## config.mk

```make
export PLATFORM = ihp-sg13g2
export DESIGN_NAME = tdpr_fifo_ctrl_flat
export DESIGN_NICKNAME = d
export VERILOG_FILES = /design/src/rtl/tdpr_fifo_ctrl_pkg.sv /design/src/rtl/tdpr_fifo_ctrl_if.sv /design/src/rtl/tdpr_fifo_ctrl_out_buf.sv /design/src/rtl/tdpr_fifo_ctrl.sv /design/src/flat_wrapper.sv
export SDC_FILE = /design/constraint.sdc
export NUM_CORES = 1
export LEC_CHECK = 0
export ABC_CLOCK_PERIOD_IN_PS = 3000
export BUFFER_PORTS_ARGS = -buffer_cell sg13g2_buf_2
export CAP_MARGIN = 15
export CORE_ASPECT_RATIO = 0.9
export CORE_MARGIN = 25
export CORE_UTILIZATION = 59
export DETAILED_ROUTE_END_ITERATION = 6
export GPL_TIMING_DRIVEN = 0
export HOLD_SLACK_MARGIN = 0.03
export PLACE_DENSITY_LB_ADDON = 0.15
export SYNTH_ARGS = -nofsm -noshare
export SYNTH_HDL_FRONTEND = slang
export SYNTH_HIERARCHICAL = 1
export SYNTH_SLANG_ARGS = --single-unit
```

## constraint.sdc

```tcl
create_clock -name clk -period 3 [get_ports clk]
set_input_delay 0.45 -clock clk [delete_from_list [all_inputs] [get_ports clk]]
set_output_delay 0.45 -clock clk [all_outputs]
set_load 0.1 [all_outputs]
```

## src/rtl/tdpr_fifo_ctrl_pkg.sv

```systemverilog
// Shared sizing for the dual-port-RAM FIFO controller.
// Default widths, the storage depth helper and the output buffer depth.
package tdpr_pkg;

    localparam int ADDR_SIZE_DEF = 8;
    localparam int DATA_SIZE_DEF = 8;
    localparam int OUT_BUF_DEPTH = 2;

    function automatic int depth(input int addr_size);
        return 1 << addr_size;
    endfunction

endpackage

```

## src/rtl/tdpr_fifo_ctrl_if.sv

```systemverilog
// Write stream, read stream and RAM port signals of the FIFO controller.
// Handshakes: a word moves on a cycle where valid & ready are both high at the rising edge;
// valid never depends on ready, and ready never depends on valid.
interface tdpr_fifo_ctrl_if
    import tdpr_pkg::*;
#(
    parameter int ADDR_SIZE = ADDR_SIZE_DEF,
    parameter int DATA_SIZE = DATA_SIZE_DEF
);
    logic                   wr_valid;
    logic                   wr_ready;
    logic [DATA_SIZE-1:0]   wr_data;
    logic                   rd_valid;
    logic                   rd_ready;
    logic [DATA_SIZE-1:0]   rd_data;
    logic [ADDR_SIZE+1:0]   level;
    logic                   en_a;
    logic                   we_a;
    logic [ADDR_SIZE-1:0]   addr_a;
    logic [DATA_SIZE-1:0]   din_a;
    logic                   en_b;
    logic                   we_b;
    logic [ADDR_SIZE-1:0]   addr_b;
    logic [DATA_SIZE-1:0]   dout_b;

    modport slave (
        input  wr_valid, wr_data, rd_ready, dout_b,
        output wr_ready, rd_valid, rd_data, level,
               en_a, we_a, addr_a, din_a, en_b, we_b, addr_b
    );

    modport master (
        output wr_valid, wr_data, rd_ready, dout_b,
        input  wr_ready, rd_valid, rd_data, level,
               en_a, we_a, addr_a, din_a, en_b, we_b, addr_b
    );

endinterface

```

## src/rtl/tdpr_fifo_ctrl_out_buf.sv

```systemverilog
// Two-entry register FIFO that catches words landing from RAM port B.
// The caller guarantees no push into a full buffer unless it also pops.
module tdpr_out_buf
    import tdpr_pkg::*;
#(
    parameter int DATA_SIZE = DATA_SIZE_DEF
) (
    input  logic                 clk,
    input  logic                 rst_n,
    input  logic                 clr_i,
    input  logic                 push_i,
    input  logic                 pop_i,
    input  logic [DATA_SIZE-1:0] data_i,
    output logic [DATA_SIZE-1:0] data_o,
    output logic [1:0]           count_o
);
    logic [DATA_SIZE-1:0] mem_q [OUT_BUF_DEPTH];
    logic                 head_q, head_d;
    logic [1:0]           count_q, count_d;
    logic                 tail;

    // With two slots the tail is the head when empty or full, the other slot otherwise.
    assign tail    = head_q ^ count_q[0];
    assign data_o  = mem_q[head_q];
    assign count_o = count_q;

    always_comb begin
        head_d  = head_q ^ pop_i;
        count_d = count_q + {1'b0, push_i} - {1'b0, pop_i};
    end

    always_ff @(posedge clk) begin
        if (!rst_n || clr_i) begin
            head_q  <= 1'b0;
            count_q <= 2'd0;
        end else begin
            head_q  <= head_d;
            count_q <= count_d;
        end
    end

    always_ff @(posedge clk) begin
        if (push_i) begin
            mem_q[tail] <= data_i;
        end
    end

endmodule

```

## src/rtl/tdpr_fifo_ctrl.sv

```systemverilog
// FIFO controller using an external true dual-port RAM: port A writes, port B reads,
// and a 2-entry output buffer hides the RAM's one-cycle read latency.
module tdpr_fifo_ctrl
    import tdpr_pkg::*;
#(
    parameter int ADDR_SIZE = ADDR_SIZE_DEF,
    parameter int DATA_SIZE = DATA_SIZE_DEF
) (
    input  logic             clk,
    input  logic             rst_n,
    input  logic             flush,
    tdpr_fifo_ctrl_if.slave  bus
);
    localparam int                 DEPTH = depth(ADDR_SIZE);
    localparam logic [ADDR_SIZE:0] FULL  = (ADDR_SIZE+1)'(DEPTH);

    logic [ADDR_SIZE-1:0] wptr_q, wptr_d;
    logic [ADDR_SIZE-1:0] rptr_q, rptr_d;
    logic [ADDR_SIZE:0]   mem_count_q, mem_count_d;
    logic                 inflight_q;
    logic [1:0]           buf_count;
    logic [2:0]           occ;
    logic                 active, push, pop, issue, buf_room;

    // Reset and flush suppress all RAM traffic in the cycle they are asserted.
    assign active = rst_n & ~flush;

    assign bus.wr_ready = (mem_count_q != FULL);
    assign push         = active & bus.wr_valid & bus.wr_ready;
    assign bus.rd_valid = (buf_count != 2'd0);
    assign pop          = active & bus.rd_valid & bus.rd_ready;

    // Issue only if the word would still fit once it lands next cycle.
    always_comb begin
        occ      = {1'b0, buf_count} + {2'b0, inflight_q};
        buf_room = (occ - {2'b0, pop}) <= 3'd1;
    end
    assign issue = active & (mem_count_q != '0) & buf_room;

    assign bus.en_a   = push;
    assign bus.we_a   = push;
    assign bus.addr_a = wptr_q;
    assign bus.din_a  = bus.wr_data;
    assign bus.en_b   = issue;
    assign bus.we_b   = 1'b0;
    assign bus.addr_b = rptr_q;

    assign bus.level = (ADDR_SIZE+2)'(mem_count_q) + (ADDR_SIZE+2)'(inflight_q)
                     + (ADDR_SIZE+2)'(buf_count);

    always_comb begin
        wptr_d      = wptr_q + ADDR_SIZE'(push);
        rptr_d      = rptr_q + ADDR_SIZE'(issue);
        mem_count_d = mem_count_q + (ADDR_SIZE+1)'(push) - (ADDR_SIZE+1)'(issue);
    end

    always_ff @(posedge clk) begin
        if (!active) begin
            wptr_q      <= '0;
            rptr_q      <= '0;
            mem_count_q <= '0;
            inflight_q  <= 1'b0;
        end else begin
            wptr_q      <= wptr_d;
            rptr_q      <= rptr_d;
            mem_count_q <= mem_count_d;
            inflight_q  <= issue;
        end
    end

    tdpr_out_buf #(
        .DATA_SIZE (DATA_SIZE)
    ) u_buf (
        .clk     (clk),
        .rst_n   (rst_n),
        .clr_i   (flush),
        .push_i  (inflight_q),
        .pop_i   (pop),
        .data_i  (bus.dout_b),
        .data_o  (bus.rd_data),
        .count_o (buf_count)
    );

endmodule

```

## src/flat_wrapper.sv

```systemverilog
// flat-port wrapper written by rule: the top's interface ports become plain ports
module tdpr_fifo_ctrl_flat import tdpr_pkg::*;
#(
    parameter int ADDR_SIZE = ADDR_SIZE_DEF,
    parameter int DATA_SIZE = DATA_SIZE_DEF
)
  (clk, rst_n, flush, bus_wr_valid, bus_wr_data, bus_rd_ready, bus_dout_b, bus_wr_ready, bus_rd_valid, bus_rd_data, bus_level, bus_en_a, bus_we_a, bus_addr_a, bus_din_a, bus_en_b, bus_we_b, bus_addr_b);
  tdpr_fifo_ctrl_if #(.ADDR_SIZE(ADDR_SIZE), .DATA_SIZE(DATA_SIZE)) bus_i ();
  input  logic clk;
  input  logic rst_n;
  input  logic flush;
  input wire logic [$bits(bus_i.wr_valid)-1:0] bus_wr_valid;
  input wire logic [$bits(bus_i.wr_data)-1:0] bus_wr_data;
  input wire logic [$bits(bus_i.rd_ready)-1:0] bus_rd_ready;
  input wire logic [$bits(bus_i.dout_b)-1:0] bus_dout_b;
  output wire logic [$bits(bus_i.wr_ready)-1:0] bus_wr_ready;
  output wire logic [$bits(bus_i.rd_valid)-1:0] bus_rd_valid;
  output wire logic [$bits(bus_i.rd_data)-1:0] bus_rd_data;
  output wire logic [$bits(bus_i.level)-1:0] bus_level;
  output wire logic [$bits(bus_i.en_a)-1:0] bus_en_a;
  output wire logic [$bits(bus_i.we_a)-1:0] bus_we_a;
  output wire logic [$bits(bus_i.addr_a)-1:0] bus_addr_a;
  output wire logic [$bits(bus_i.din_a)-1:0] bus_din_a;
  output wire logic [$bits(bus_i.en_b)-1:0] bus_en_b;
  output wire logic [$bits(bus_i.we_b)-1:0] bus_we_b;
  output wire logic [$bits(bus_i.addr_b)-1:0] bus_addr_b;
  assign bus_i.wr_valid = bus_wr_valid;
  assign bus_i.wr_data = bus_wr_data;
  assign bus_i.rd_ready = bus_rd_ready;
  assign bus_i.dout_b = bus_dout_b;
  assign bus_wr_ready = bus_i.wr_ready;
  assign bus_rd_valid = bus_i.rd_valid;
  assign bus_rd_data = bus_i.rd_data;
  assign bus_level = bus_i.level;
  assign bus_en_a = bus_i.en_a;
  assign bus_we_a = bus_i.we_a;
  assign bus_addr_a = bus_i.addr_a;
  assign bus_din_a = bus_i.din_a;
  assign bus_en_b = bus_i.en_b;
  assign bus_we_b = bus_i.we_b;
  assign bus_addr_b = bus_i.addr_b;
  tdpr_fifo_ctrl #(.ADDR_SIZE(ADDR_SIZE), .DATA_SIZE(DATA_SIZE)) u_core (.clk(clk), .rst_n(rst_n), .flush(flush), .bus(bus_i));
endmodule
```

After elaboration in Yosys (flattened, before gate mapping)
Memories as Yosys holds them, arrays and structs flattened. A register that Yosys moved wholly into a read port is not among the register bits.
Index checks and enable logic that the tools add are counted.
- mux-type cells: 3
- eq/ne operators: 1
- bitwise operators: 10
- $add $sub $neg: 10
- magnitude comparators: 1
- reduce and logical (&&, ||, !) cells: 4
- operator list (cell ; number):
    adder 8 x 1 -> 8 bit ; 2
    adder 10 x 2 -> 10 bit ; 1
    adder 9 x 1 -> 10 bit ; 1
    adder 9 x 1 -> 9 bit ; 1
    inequality test 9 bit, second input constant ; 1
    nonzero test 9 bit ; 1
    subtractor 9 x 1 -> 9 bit ; 1
    AND 1 bit ; 7
    adder 2 x 1 -> 3 bit ; 1
    <= comparator 3 x 1 -> 1 bit, second input constant ; 1
    two-way mux 1 bit ; 3
    subtractor 3 x 1 -> 3 bit ; 1
    adder 2 x 1 -> 2 bit ; 1
    nonzero test 2 bit ; 1
    subtractor 2 x 1 -> 2 bit ; 1
    bitwise XOR 1 bit ; 2
    zero test 1 bit ; 1
    logical OR 1 bit ; 1
    NOT 1 bit ; 1
- word-level logic and storage cells: 36
- register bits after elaboration: 29
- bits of input ports: 21
- output and inout port bits: 48
- memories: 1
- bits in writable memories: 16
- memory list (name ; words ; width ; read ports ; clocked after memory_dff ; wr ports ; line ; text):
    u_core.u_buf.mem_q ; 2 ; 8 ; 1 ; 1 ; 1 ; tdpr_fifo_ctrl_out_buf.sv:17 ; logic [DATA_SIZE-1:0] mem_q [OUT_BUF_DEPTH];

Depth between registers and ports, before layout
Gate-level depths: netlist of the first run.
- depth in word-level cells: 8
- mapped depth: 7
- gate-level depth less buffers: 6

Modules after synthesis
Netlist of the first run, hierarchy kept.
- modules (own cells, without submodules) (module ; times used ; seq. area each (um^2) ; cells an instance ; area each (um^2)):
    tdpr_fifo_ctrl ; 1 ; 1273.7 ; 211 ; 3211.5
    tdpr_out_buf ; 1 ; 930.8 ; 64 ; 1636.6

Least setup slack after synthesis of the first run
Ideal clock, no wire load.
- path kind: input to output
- start point: in flush
- end point: out bus_we_a
- path buffers: 1
- cell stages on the path: 3
- path slack: 874 ps
- data arrival time: 1676 ps
- required time: 2550 ps
- cell sequence: nand3b_1 > nor2_1 > buf_1
- longest elaborated chain between the ends: 4
- ends and longest elaborated chain (item ; line ; text):
    start, declared ; flat_wrapper.sv:11 ; input logic flush;
    NOT 1 bit ; tdpr_fifo_ctrl.sv:26 ; assign active = rst_n & ~flush;
    AND 1 bit ; tdpr_fifo_ctrl.sv:26 ;
    AND 1 bit (2 in series) ; tdpr_fifo_ctrl.sv:29 ; assign push = active & bus.wr_valid & bus.wr_ready;
    end, declared ; flat_wrapper.sv:21 ; output wire logic [$bits(bus_i.we_a)-1:0] bus_we_a;
No other way between the ends.

Worst setup path in the final report of the first run
- start point: reg u_core.mem_count_q[0]
- end point: out bus_level[8]
- longest elaborated chain between the ends: 2
- ends and longest elaborated chain (item ; line ; text):
    start, declared ; tdpr_fifo_ctrl.sv:19 ; logic [ADDR_SIZE:0] mem_count_q, mem_count_d;
    start signal, assigned ; tdpr_fifo_ctrl.sv:66 ; mem_count_q <= mem_count_d;
    adder 9 x 1 -> 10 bit ; tdpr_fifo_ctrl.sv:48 ; assign bus.level = (ADDR_SIZE+2)'(mem_count_q) + (ADDR_SIZE+2)'(inflight_q)
    adder 10 x 2 -> 10 bit ; tdpr_fifo_ctrl.sv:49 ; + (ADDR_SIZE+2)'(buf_count);
    end, declared ; flat_wrapper.sv:19 ; output wire logic [$bits(bus_i.level)-1:0] bus_level;
No other way between the ends.

==> flow_summary_export.csv, run 1 <==
group,metric,value,unit
sta,grt_setup_unrepaired,"false",
clock_network,cts_tree,"done",
route,drc,0,
floorplanning,rows,22,
worst_setup_path,timing.rr.end,"u_core/mem_count_q[5]",
route,drt_pass1_iterations,4,
global_route,grt_pass1_vias,2310,
sta,finalMaxSlewViolations,0,
synth,syn_area,4850,um2
worst_setup_path,regToRegSetupSlack,1260,ps
sta,worstMarginPinSlew,342,ps
worst_setup_path,worst_setup_path_end_kind,"primary output",
clock_network,htreeDepth,3,
sta,finalSetupViolations,0,
placement,place_hpwl,7570,um
sta,post-route-min-period,2190,ps
synth,syn_avg_cell_area,17.6,um2
worst_setup_path,critPathMaxFanout,8,
floorplanning,tapCellCount,0,
sta,hold_violations,0,
sta,slew_headroom,0.864,
synth,synth_warnings,5,
placement,place_congestion,0.501,
pwr,power_density,289,nW/um2
clock_network,clockBufferDepth,2,
layout,multi_input_area,2290,um2
pwr,ir_drop,0.00385,V
sta,worst_clock_skew,6.66,ps
synth,synth_seq_cells,45,
layout,antenna_cells,0,
global_route,grt_max_degree,9,
placement,dpl.cell_count,393,
route,routed_wl,9350,um
layout,area_growth,22.9,%
floorplanning,dieArea,19800,um2
route,wl_per_cell,23.1,um
min_path,hold_path.class,"reg -> reg",
route,dr_wl_metal3,4230,um
synth,yosysSeqAreaShare,0.455,
clock_network,cts.root.buffer_cell,"buf_4",
clock_network,cts_buffers,9,
worst_setup_path,startpoint,"u_core/mem_count_q[0]",
worst_setup_path,critPathArrivalTime,1740,ps
floorplanning,pin_count,69,
worst_setup_path,crit_required,2550,ps
clock_network,cts_setup_buffers,0,
worst_setup_path,r2r_start,"u_core/mem_count_q[2]",
job,cap_violations,0,
pwr,power.total,0.00172,W
layout,fin_nets,425,
sta,tns,0,ps
layout,final_cell_mix,"63 x buf_2, 45 x dfrbpq_1, 45 x tiehi",
layout,post-route-util,0.754,
clock_network,cts.clk_slew.worst_paths,50,ps
sta,clock.fmax,456,MHz
layout,layout_commonest_cell,"buf_2",
floorplanning,initial_core_util,0.613,
worst_setup_path,cp-start-kind,"register",
floorplanning,dieHeight,136,um
route,ant_nets,0,
floorplanning,core,7900,um2
route,drt-metal2-wl,4670,um
synth,synth_cell_types,37,
clock_network,clkSinkCount,45,
route,viasPerCell,5.50,
global_route,overflow,0,
layout,drive_gt1_frac,0.220,
worst_setup_path,crit_type,"reg -> out",
global_route,antenna_found_initial,0,
floorplanning,die_w,146,um
global_route,grt_usage,0.0663,
route,drtIter0Drc,109,
clock_network,clk_latency,220,ps
worst_setup_path,r2r_cells,9,
clock_network,cts.repair.resized,0,
sta,period_share,0.731,
pwr,p_leak,157,nW
layout,nFillCells,359,
placement,io_buffer_count,59,
route,dr_wl_metal4,454,um
layout,instances_no_fill,405,
global_route,grt_pass1_wl,14800,um
layout,regArea,2200,um2
clock_network,cts_hold_buf,0,
synth,netlist_instances,275,
sta,drv_fanout,0,
status,status,"complete, no violations",
worst_setup_path,endpoint,"bus_level[8]",
route,vias,2228,
## Yosys cell counts (all sizes together)
| cell type | n | area, um2 |
|---|---|---|
| dfrbpq | 45 | 2200 |
| mux2 | 30 | 559 |
| nor2 | 28 | 203 |
| buf | 23 | 290 |
| nand4 | 18 | 196 |
| nand3 | 16 | 145 |
| xor2 | 16 | 232 |
| xnor2 | 15 | 218 |
| nand2 | 12 | 90.7 |
| and2 | 8 | 72.6 |
| inv | 8 | 45.4 |
| nand2b | 8 | 72.6 |
| a21oi | 7 | 63.5 |
| o21ai | 7 | 63.5 |
| and3 | 5 | 63.5 |
| or2 | 5 | 45.4 |
| a21o | 4 | 52.6 |
| nor4 | 4 | 54.4 |
| nor2b | 3 | 27.2 |
| a22oi | 2 | 21.7 |
| or3 | 2 | 25.4 |
| or4 | 2 | 29.0 |
| tiehi | 2 | 14.5 |
| a221oi | 1 | 14.5 |
| and4 | 1 | 14.5 |
| nand3b | 1 | 12.7 |
| nor3 | 1 | 9.07 |
| tielo | 1 | 7.26 |
## area by class of cell
| cell class | count | share of cell area |
|---|---|---|
| Multi-Input combinational cell | 196 | 0.384 |
| Sequential cell | 45 | 0.370 |
| Timing Repair Buffer | 75 | 0.109 |
| Tie cell | 46 | 0.0560 |
| Buffer | 23 | 0.0487 |
| Clock buffer | 9 | 0.0219 |
| Inverter | 8 | 0.00761 |
| Clock inverter | 3 | 0.00274 |
## sequential cells by signal, indices dropped and copies added, names as in the netlist
register	cells
u_core/u_buf/count_o	2
u_core/u_buf/mem_q	16
u_core/bus.addr_a	8
u_core/mem_count_q	9
u_core/inflight_q	1
u_core/bus.addr_b	8
u_core/u_buf/head_q	1
## worst min-delay path by stage
stage,start,endpoint,cells past startpoint
floorplan,u_core/u_buf/mem_q[0][0],u_core/u_buf/mem_q[0][0],1
global placement,u_core/bus.addr_a[7],u_core/bus.addr_a[7],2
detailed placement,u_core/bus.addr_a[7],u_core/bus.addr_a[7],2
CTS,u_core/bus.addr_a[7],u_core/bus.addr_a[7],2
global route,u_core/u_buf/mem_q[0][3],u_core/u_buf/mem_q[0][3],1
finish,u_core/bus.addr_a[7],u_core/bus.addr_a[7],2
## critical path, stage by stage, from the launching register on
cell and delay [ps]:
dfrbpq_1 200, buf_2 100, buf_1 190, a21o_1 180
nand3_1 110, a21oi_1 220, nand3_1 190, xnor2_1 100
buf_2 230
## metal layers
layer / part of all wire / up-vias / GRT usage
Metal1: - / 1189 / -
Metal2: 0.50 / 948 / 0.165
Metal3: 0.45 / 91 / 0.105
Metal4: 0.049 / 0 / 0.00359
Metal5: 0 / - / 0
## power breakdown
part	internal, W	switching [W]
Sequential	0.000918	0.0000296
Combinational	0.000164	0.000362
Clock	0.000113	0.000136
Total	0.00119	0.000527
## through the flow
step                      cell area (um2)  hold slack [ps]  setup slack (ps)
after floorplan                      5160              299               874
after global placement               5700              304              1180
after detailed placement             5810              309              1060
after CTS                            5960              323               797
after global routing                 5960              330               652
final                                5960              316               806
## logic make-up (layout without fill, tap and decap cells)
group                  after synthesis  in the layout  share of synthesized area
flip-flops                          45             45                      0.455
AO/OA/AOI/OAI                       21             21                     0.0445
buffers and inverters               31            118                     0.0692
AND/OR/NAND/NOR                    114            114                      0.219
multiplexers                        30             30                      0.115
other                                3             46                    0.00449
XOR/XNOR                            31             31                     0.0928
No activity file was read; power rests on OpenSTA's default activity.
==> run 2, diff against run 1 <==
--- a/config.mk
+++ b/config.mk
@@ -5,12 +5,12 @@
 export SDC_FILE = /design/constraint.sdc
 export NUM_CORES = 1
 export LEC_CHECK = 0
-export ABC_CLOCK_PERIOD_IN_PS = 3000
+export ABC_CLOCK_PERIOD_IN_PS = 2000
 export BUFFER_PORTS_ARGS = -buffer_cell sg13g2_buf_2
 export CAP_MARGIN = 15
 export CORE_ASPECT_RATIO = 0.9
 export CORE_MARGIN = 25
-export CORE_UTILIZATION = 59
+export CORE_UTILIZATION = 50
 export DETAILED_ROUTE_END_ITERATION = 6
 export GPL_TIMING_DRIVEN = 0
 export HOLD_SLACK_MARGIN = 0.03
==> constraint.sdc (replaced) <==
create_clock -name clk -period 2 [get_ports clk]
set_input_delay 0.3 -clock clk [delete_from_list [all_inputs] [get_ports clk]]
set_output_delay 0.3 -clock clk [all_outputs]
set_load 0.1 [all_outputs]
==> run 2 against run 1 <==
Cell count unchanged. Total power up 50%. Setup slack worse by 680 ps. Clock-buffer cell count unchanged. Global-route usage down 0.80 points. Clock power up 49%. Die area up 11%. Sequential cell count unchanged. Cell area up 0.61%. Utilization down 11 points. Wire length down 0.47%. Sequential share of layout area down 0.22 points.
==> flow_summary_export.csv, run 2 (same netlist as run 1, synthesis figures left out) <==
group,metric,value,unit
floorplanning,pin_count,69,
layout,largest_register_ffs,16,
layout,instances_no_fill,405,
floorplanning,initial_core_util,0.518,
placement,place_congestion,0.530,
floorplanning,dieArea,22100,um2
sta,clock.fmax,533,MHz
sta,grt_setup_unrepaired,"false",
sta,worstMarginPinSlew,327,ps
pwr,p_leak,242,nW
worst_setup_path,crit_chain,"buf_16, buf_1, nor4_2, nand3_1, and2_1, buf_2",
route,routed_wl,9310,um
route,ant_nets,0,
worst_setup_path,r2r_start,"u_core/mem_count_q[2]",
worst_setup_path,cp-start-kind,"register",
route,vias,2153,
job,cap_violations,0,
worst_setup_path,r2r_cells,9,
pwr,power_density,431,nW/um2
worst_setup_path,critPathMaxFanout,8,
global_route,grt_usage,0.0583,
floorplanning,core,9360,um2
clock_network,cts_buffers,9,
placement,io_buffer_count,59,
placement,dpl_worst_slack,189,ps
worst_setup_path,startpoint,"u_core/mem_count_q[2]",
placement,dpl.cell_count,393,
sta,period_share,0.938,
layout,regArea,2200,um2
clock_network,clk_latency,230,ps
floorplanning,dieHeight,143,um
min_path,whs_endpoint,"u_core/u_buf/mem_q[0][5]",
placement,placed_area,5810,um2
clock_network,cts_setup_buffers,0,
worst_setup_path,path_buf_inv,3,
global_route,grt_pass1_vias,2252,
layout,layout_commonest_cell,"buf_2",
layout,final_cell_mix,"62 x buf_2, 45 x dfrbpq_1, 45 x tiehi",
clock_network,clkSinkCount,45,
clock_network,htreeDepth,3,
min_path,min_path_cells,2,
sta,drv_fanout,0,
sta,fin_hold_ws,268,ps
global_route,antenna_found_initial,0,
route,wl_per_cell,23.0,um
layout,nFillCells,491,
route,viasPerCell,5.32,
placement,place_hpwl,7470,um
sta,hold_violations,0,
global_route,grt_pass1_wl,14300,um
sta,finalWorstSetupSlack,123,ps
global_route,overflow,0,
sta,finalMaxSlewViolations,0,
worst_setup_path,crit_required,1700,ps
min_path,hp-start,"bus_dout_b[5]",
layout,drive_gt1_frac,0.225,
layout,antenna_cells,0,
sta,tns,0,ps
sta,worst_clock_skew,6.19,ps
floorplanning,die_w,154,um
sta,post-route-min-period,1880,ps
layout,largest_register,"u_core/u_buf/mem_q",
clock_network,clockBufferDepth,2,
layout,fin_nets,425,
route,drc,0,
sta,slew_headroom,0.870,
clock_network,cts_tree,"done",
layout,multi_input_area,2290,um2
worst_setup_path,crit_type,"reg -> out",
worst_setup_path,crit_family,"simple AND/OR/NAND/NOR gates",
worst_setup_path,critPathArrivalTime,1580,ps
layout,fin_area,5990,um2
pwr,ir_drop,0.00300,V
worst_setup_path,regToRegSetupSlack,370,ps
global_route,grt_max_degree,9,
worst_setup_path,timing.rr.end,"u_core/mem_count_q[5]",
worst_setup_path,slowest_delay,280,ps
sta,finalSetupViolations,0,
route,drtIter0Drc,88,
worst_setup_path,worst_setup_path_end_kind,"primary output",
min_path,hold_path.class,"in -> reg",
clock_network,cts.clk_slew.worst_paths,50,ps
route,drt_pass1_iterations,4,
floorplanning,rows,24,
clock_network,cts.root.buffer_cell,"buf_4",
layout,largestRegisters,"u_core/u_buf/mem_q: 16 flops, u_core/mem_count_q: 9 flops",
status,status,"complete, no violations",
layout,area_growth,23.7,%
worst_setup_path,crit_path_top_delay_cell,"nand3_1",
floorplanning,tapCellCount,0,
run 2: how the worst max path moves through the flow:
stage                   endpoint  slack [ps]  depth (start not counted)
global route        bus_level[8]           7                          8
floorplan               bus_we_a         140                          5
global placement    bus_level[8]         340                          6
detailed placement  bus_level[8]         190                          8
CTS                 bus_level[8]          30                          8
finish                  bus_en_b         120                          6
run 2: report_power, final:
group	internal (W)	switching [W]
Clock	0.000170	0.000203
Combinational	0.000246	0.000541
Sequential	0.00138	0.0000442
run 2: final cells by class:
cell class,instances,share of cell area
Multi-Input combinational cell,196,0.382
Sequential cell,45,0.368
Timing Repair Buffer,75,0.114
Tie cell,46,0.0557
Buffer,23,0.0484
Clock buffer,9,0.0218
Inverter,8,0.00757
Clock inverter,3,0.00272
run 2: per-stage QoR:
| stage | power (W) | utilization |
|---|---|---|
| 6_report | 0.00258 | 0.640 |
| 2_1_floorplan | 0.00207 | - |
| 3_5_place_dp | 0.00223 | 0.621 |
| 3_3_place_gp | 0.00221 | 0.608 |
| 4_1_cts | 0.00260 | 0.638 |
| 5_1_grt | 0.00268 | 0.640 |
run 2: metal layers:
metal	up-vias	routed length [um]	GRT usage
Metal5	-	0	0
Metal4	0	157	0.000854
Metal3	30	4330	0.0963
Metal2	941	4820	0.142
Metal1	1182	-	-
run 2: what timing repair did:
action / CTS / global route
pin swaps: 0 / 1
resized for setup: 3 / 3
setup endpoints to repair: 2 / 3
hold buffers: 0 / 0
==> run 3, diff against run 2 <==
--- a/config.mk
+++ b/config.mk
@@ -12,7 +12,7 @@
 export CORE_MARGIN = 25
 export CORE_UTILIZATION = 50
 export DETAILED_ROUTE_END_ITERATION = 6
-export GPL_TIMING_DRIVEN = 0
+export GPL_TIMING_DRIVEN = 1
 export HOLD_SLACK_MARGIN = 0.03
 export PLACE_DENSITY_LB_ADDON = 0.15
 export SYNTH_ARGS = -nofsm -noshare
==> run 3 against run 2 <==
Largest cell class unchanged. Setup slack better by 74 ps. Critical path depth stayed put. Utilization fell by 4.0 points. Sequential cell count unchanged. Wire length is 9.8% lower. First-iteration DRC count rose by 36%. Worst hold slack got worse by 2.9 ps. Combinational power fell by 8.0%. Clock skew down 2.7 ps. Clock power about the same.
==> flow_summary_export.csv, run 3 (same netlist as run 1, synthesis figures left out) <==
group,metric,value,unit
status,status,"complete, no violations",
floorplanning,dieArea,22100,um2
floorplanning,die_w,154,um
floorplanning,pin_count,69,
placement,place_congestion,0.519,
layout,drive_gt1_frac,0.191,
clock_network,cts_tree,"done",
clock_network,cts_setup_buffers,0,
clock_network,cts_buffers,9,
sta,grt_setup_unrepaired,"false",
worst_setup_path,cp-start-kind,"register",
placement,io_buffer_count,51,
floorplanning,tapCellCount,0,
placement,placed_area,5470,um2
layout,largest_register,"u_core/u_buf/mem_q",
clock_network,cts.root.buffer_cell,"buf_4",
clock_network,htreeDepth,3,
layout,area_growth,15.9,%
worst_setup_path,regToRegSetupSlack,410,ps
layout,final_cell_mix,"51 x buf_2, 45 x dfrbpq_1, 45 x tiehi",
global_route,grt_pass1_wl,13600,um
pwr,power_density,449,nW/um2
sta,worst_clock_skew,3.49,ps
layout,fin_nets,397,
floorplanning,dieHeight,143,um
sta,post-route-min-period,1800,ps
route,ant_nets,0,
sta,worstMarginPinSlew,348,ps
clock_network,clockBufferDepth,2,
global_route,overflow,0,
route,routed_wl,8400,um
pwr,ir_drop,0.00498,V
min_path,hold_path.class,"in -> reg",
clock_network,cts_hold_buf,0,
global_route,grt_pass1_vias,2178,
route,wl_per_cell,22.3,um
global_route,antenna_found_initial,0,
pwr,power.total,0.00252,W
clock_network,cts.clk_slew.worst_paths,50,ps
layout,fin_area,5620,um2
sta,finalMaxSlewViolations,0,
clock_network,clkSinkCount,45,
job,cap_violations,0,
route,drt_pass1_iterations,4,
sta,tns,0,ps
global_route,grt_max_degree,9,
sta,slew_headroom,0.861,
sta,finalSetupViolations,0,
sta,period_share,0.901,
route,drc,0,
floorplanning,initial_core_util,0.518,
worst_setup_path,worst_setup_path_end_kind,"primary output",
sta,drv_fanout,0,
floorplanning,core,9360,um2
sta,hold_violations,0,
clock_network,cts.repair.resized,0,
global_route,grt_usage,0.0548,
layout,largest_register_ffs,16,
pwr,p_leak,256,nW
clock_network,clk_latency,230,ps
layout,layout_commonest_cell,"buf_2",
route,vias,2024,
route,viasPerCell,5.37,
worst_setup_path,critPathArrivalTime,1500,ps
layout,antenna_cells,0,
layout,largestRegisters,"u_core/u_buf/mem_q: 16 flops, u_core/mem_count_q: 9 flops",
sta,clock.fmax,555,MHz
worst_setup_path,crit_required,1700,ps
route,drtIter0Drc,120,
worst_setup_path,critPathMaxFanout,5,
floorplanning,rows,24,
worst_setup_path,crit_type,"reg -> out",
sta,fin_hold_ws,265,ps
placement,place_hpwl,6720,um
run 3: cell types whose count changed in the layout (fill, tap and decap cells not counted):
| cell | change |
|---|---|
| buf_8 | -4 |
| buf_2 | -11 |
| a21oi_2 | -1 |
| buf_16 | -2 |
| a21oi_1 | +1 |
| buf_1 | -10 |
| buf_4 | -1 |
run 3: metrics by stage:
stage               worst slack [ps]  cells  utilization
finish                           197    377        0.600
global route                    55.3    377        0.600
CTS                              162    377        0.600
detailed placement               423    365        0.584
global placement                 456    365        0.584
floorplan                        138    318            -
run 3: metal layers:
layer,track usage,vias up,routed length (um)
Metal5,0,-,0
Metal3,0.0911,22,3930
Metal4,0.000854,0,68
Metal1,-,1130,-
Metal2,0.133,872,4400
run 3: path summary, 6_finish.rpt:
path / startpoint / to / cells after the start
max: u_core/mem_count_q[0] / bus_level[8] / 6
min reg2reg: u_core/bus.addr_a[7] / u_core/bus.addr_a[7] / 2
min: bus_dout_b[6] / u_core/u_buf/mem_q[0][6] / 2
max reg2reg: u_core/inflight_q / u_core/mem_count_q[3] / 7
run 3: report_power, final:
| group | switching (W) | internal [W] |
|---|---|---|
| clock | 0.000200 | 0.000170 |
| combinational | 0.000500 | 0.000224 |
| sequential | 0.0000499 | 0.00138 |
run 3: worst max-delay path, stage by stage (launching register included):
cell	delay [ps]
dfrbpq_1	220
a21o_1	140
nand3_1	110
a21oi_1	240
nand3_1	210
xnor2_1	110
buf_2	240
run 3: layout make-up:
type / count / area, um2
fillers: 520 / 3740
multi-input cells: 196 / 2290
flip-flops and latches: 45 / 2200
repair buffers: 70 / 601
tie cells: 46 / 334
clock buffers: 9 / 131
inverters: 8 / 45.4
clock inverters: 3 / 16.3
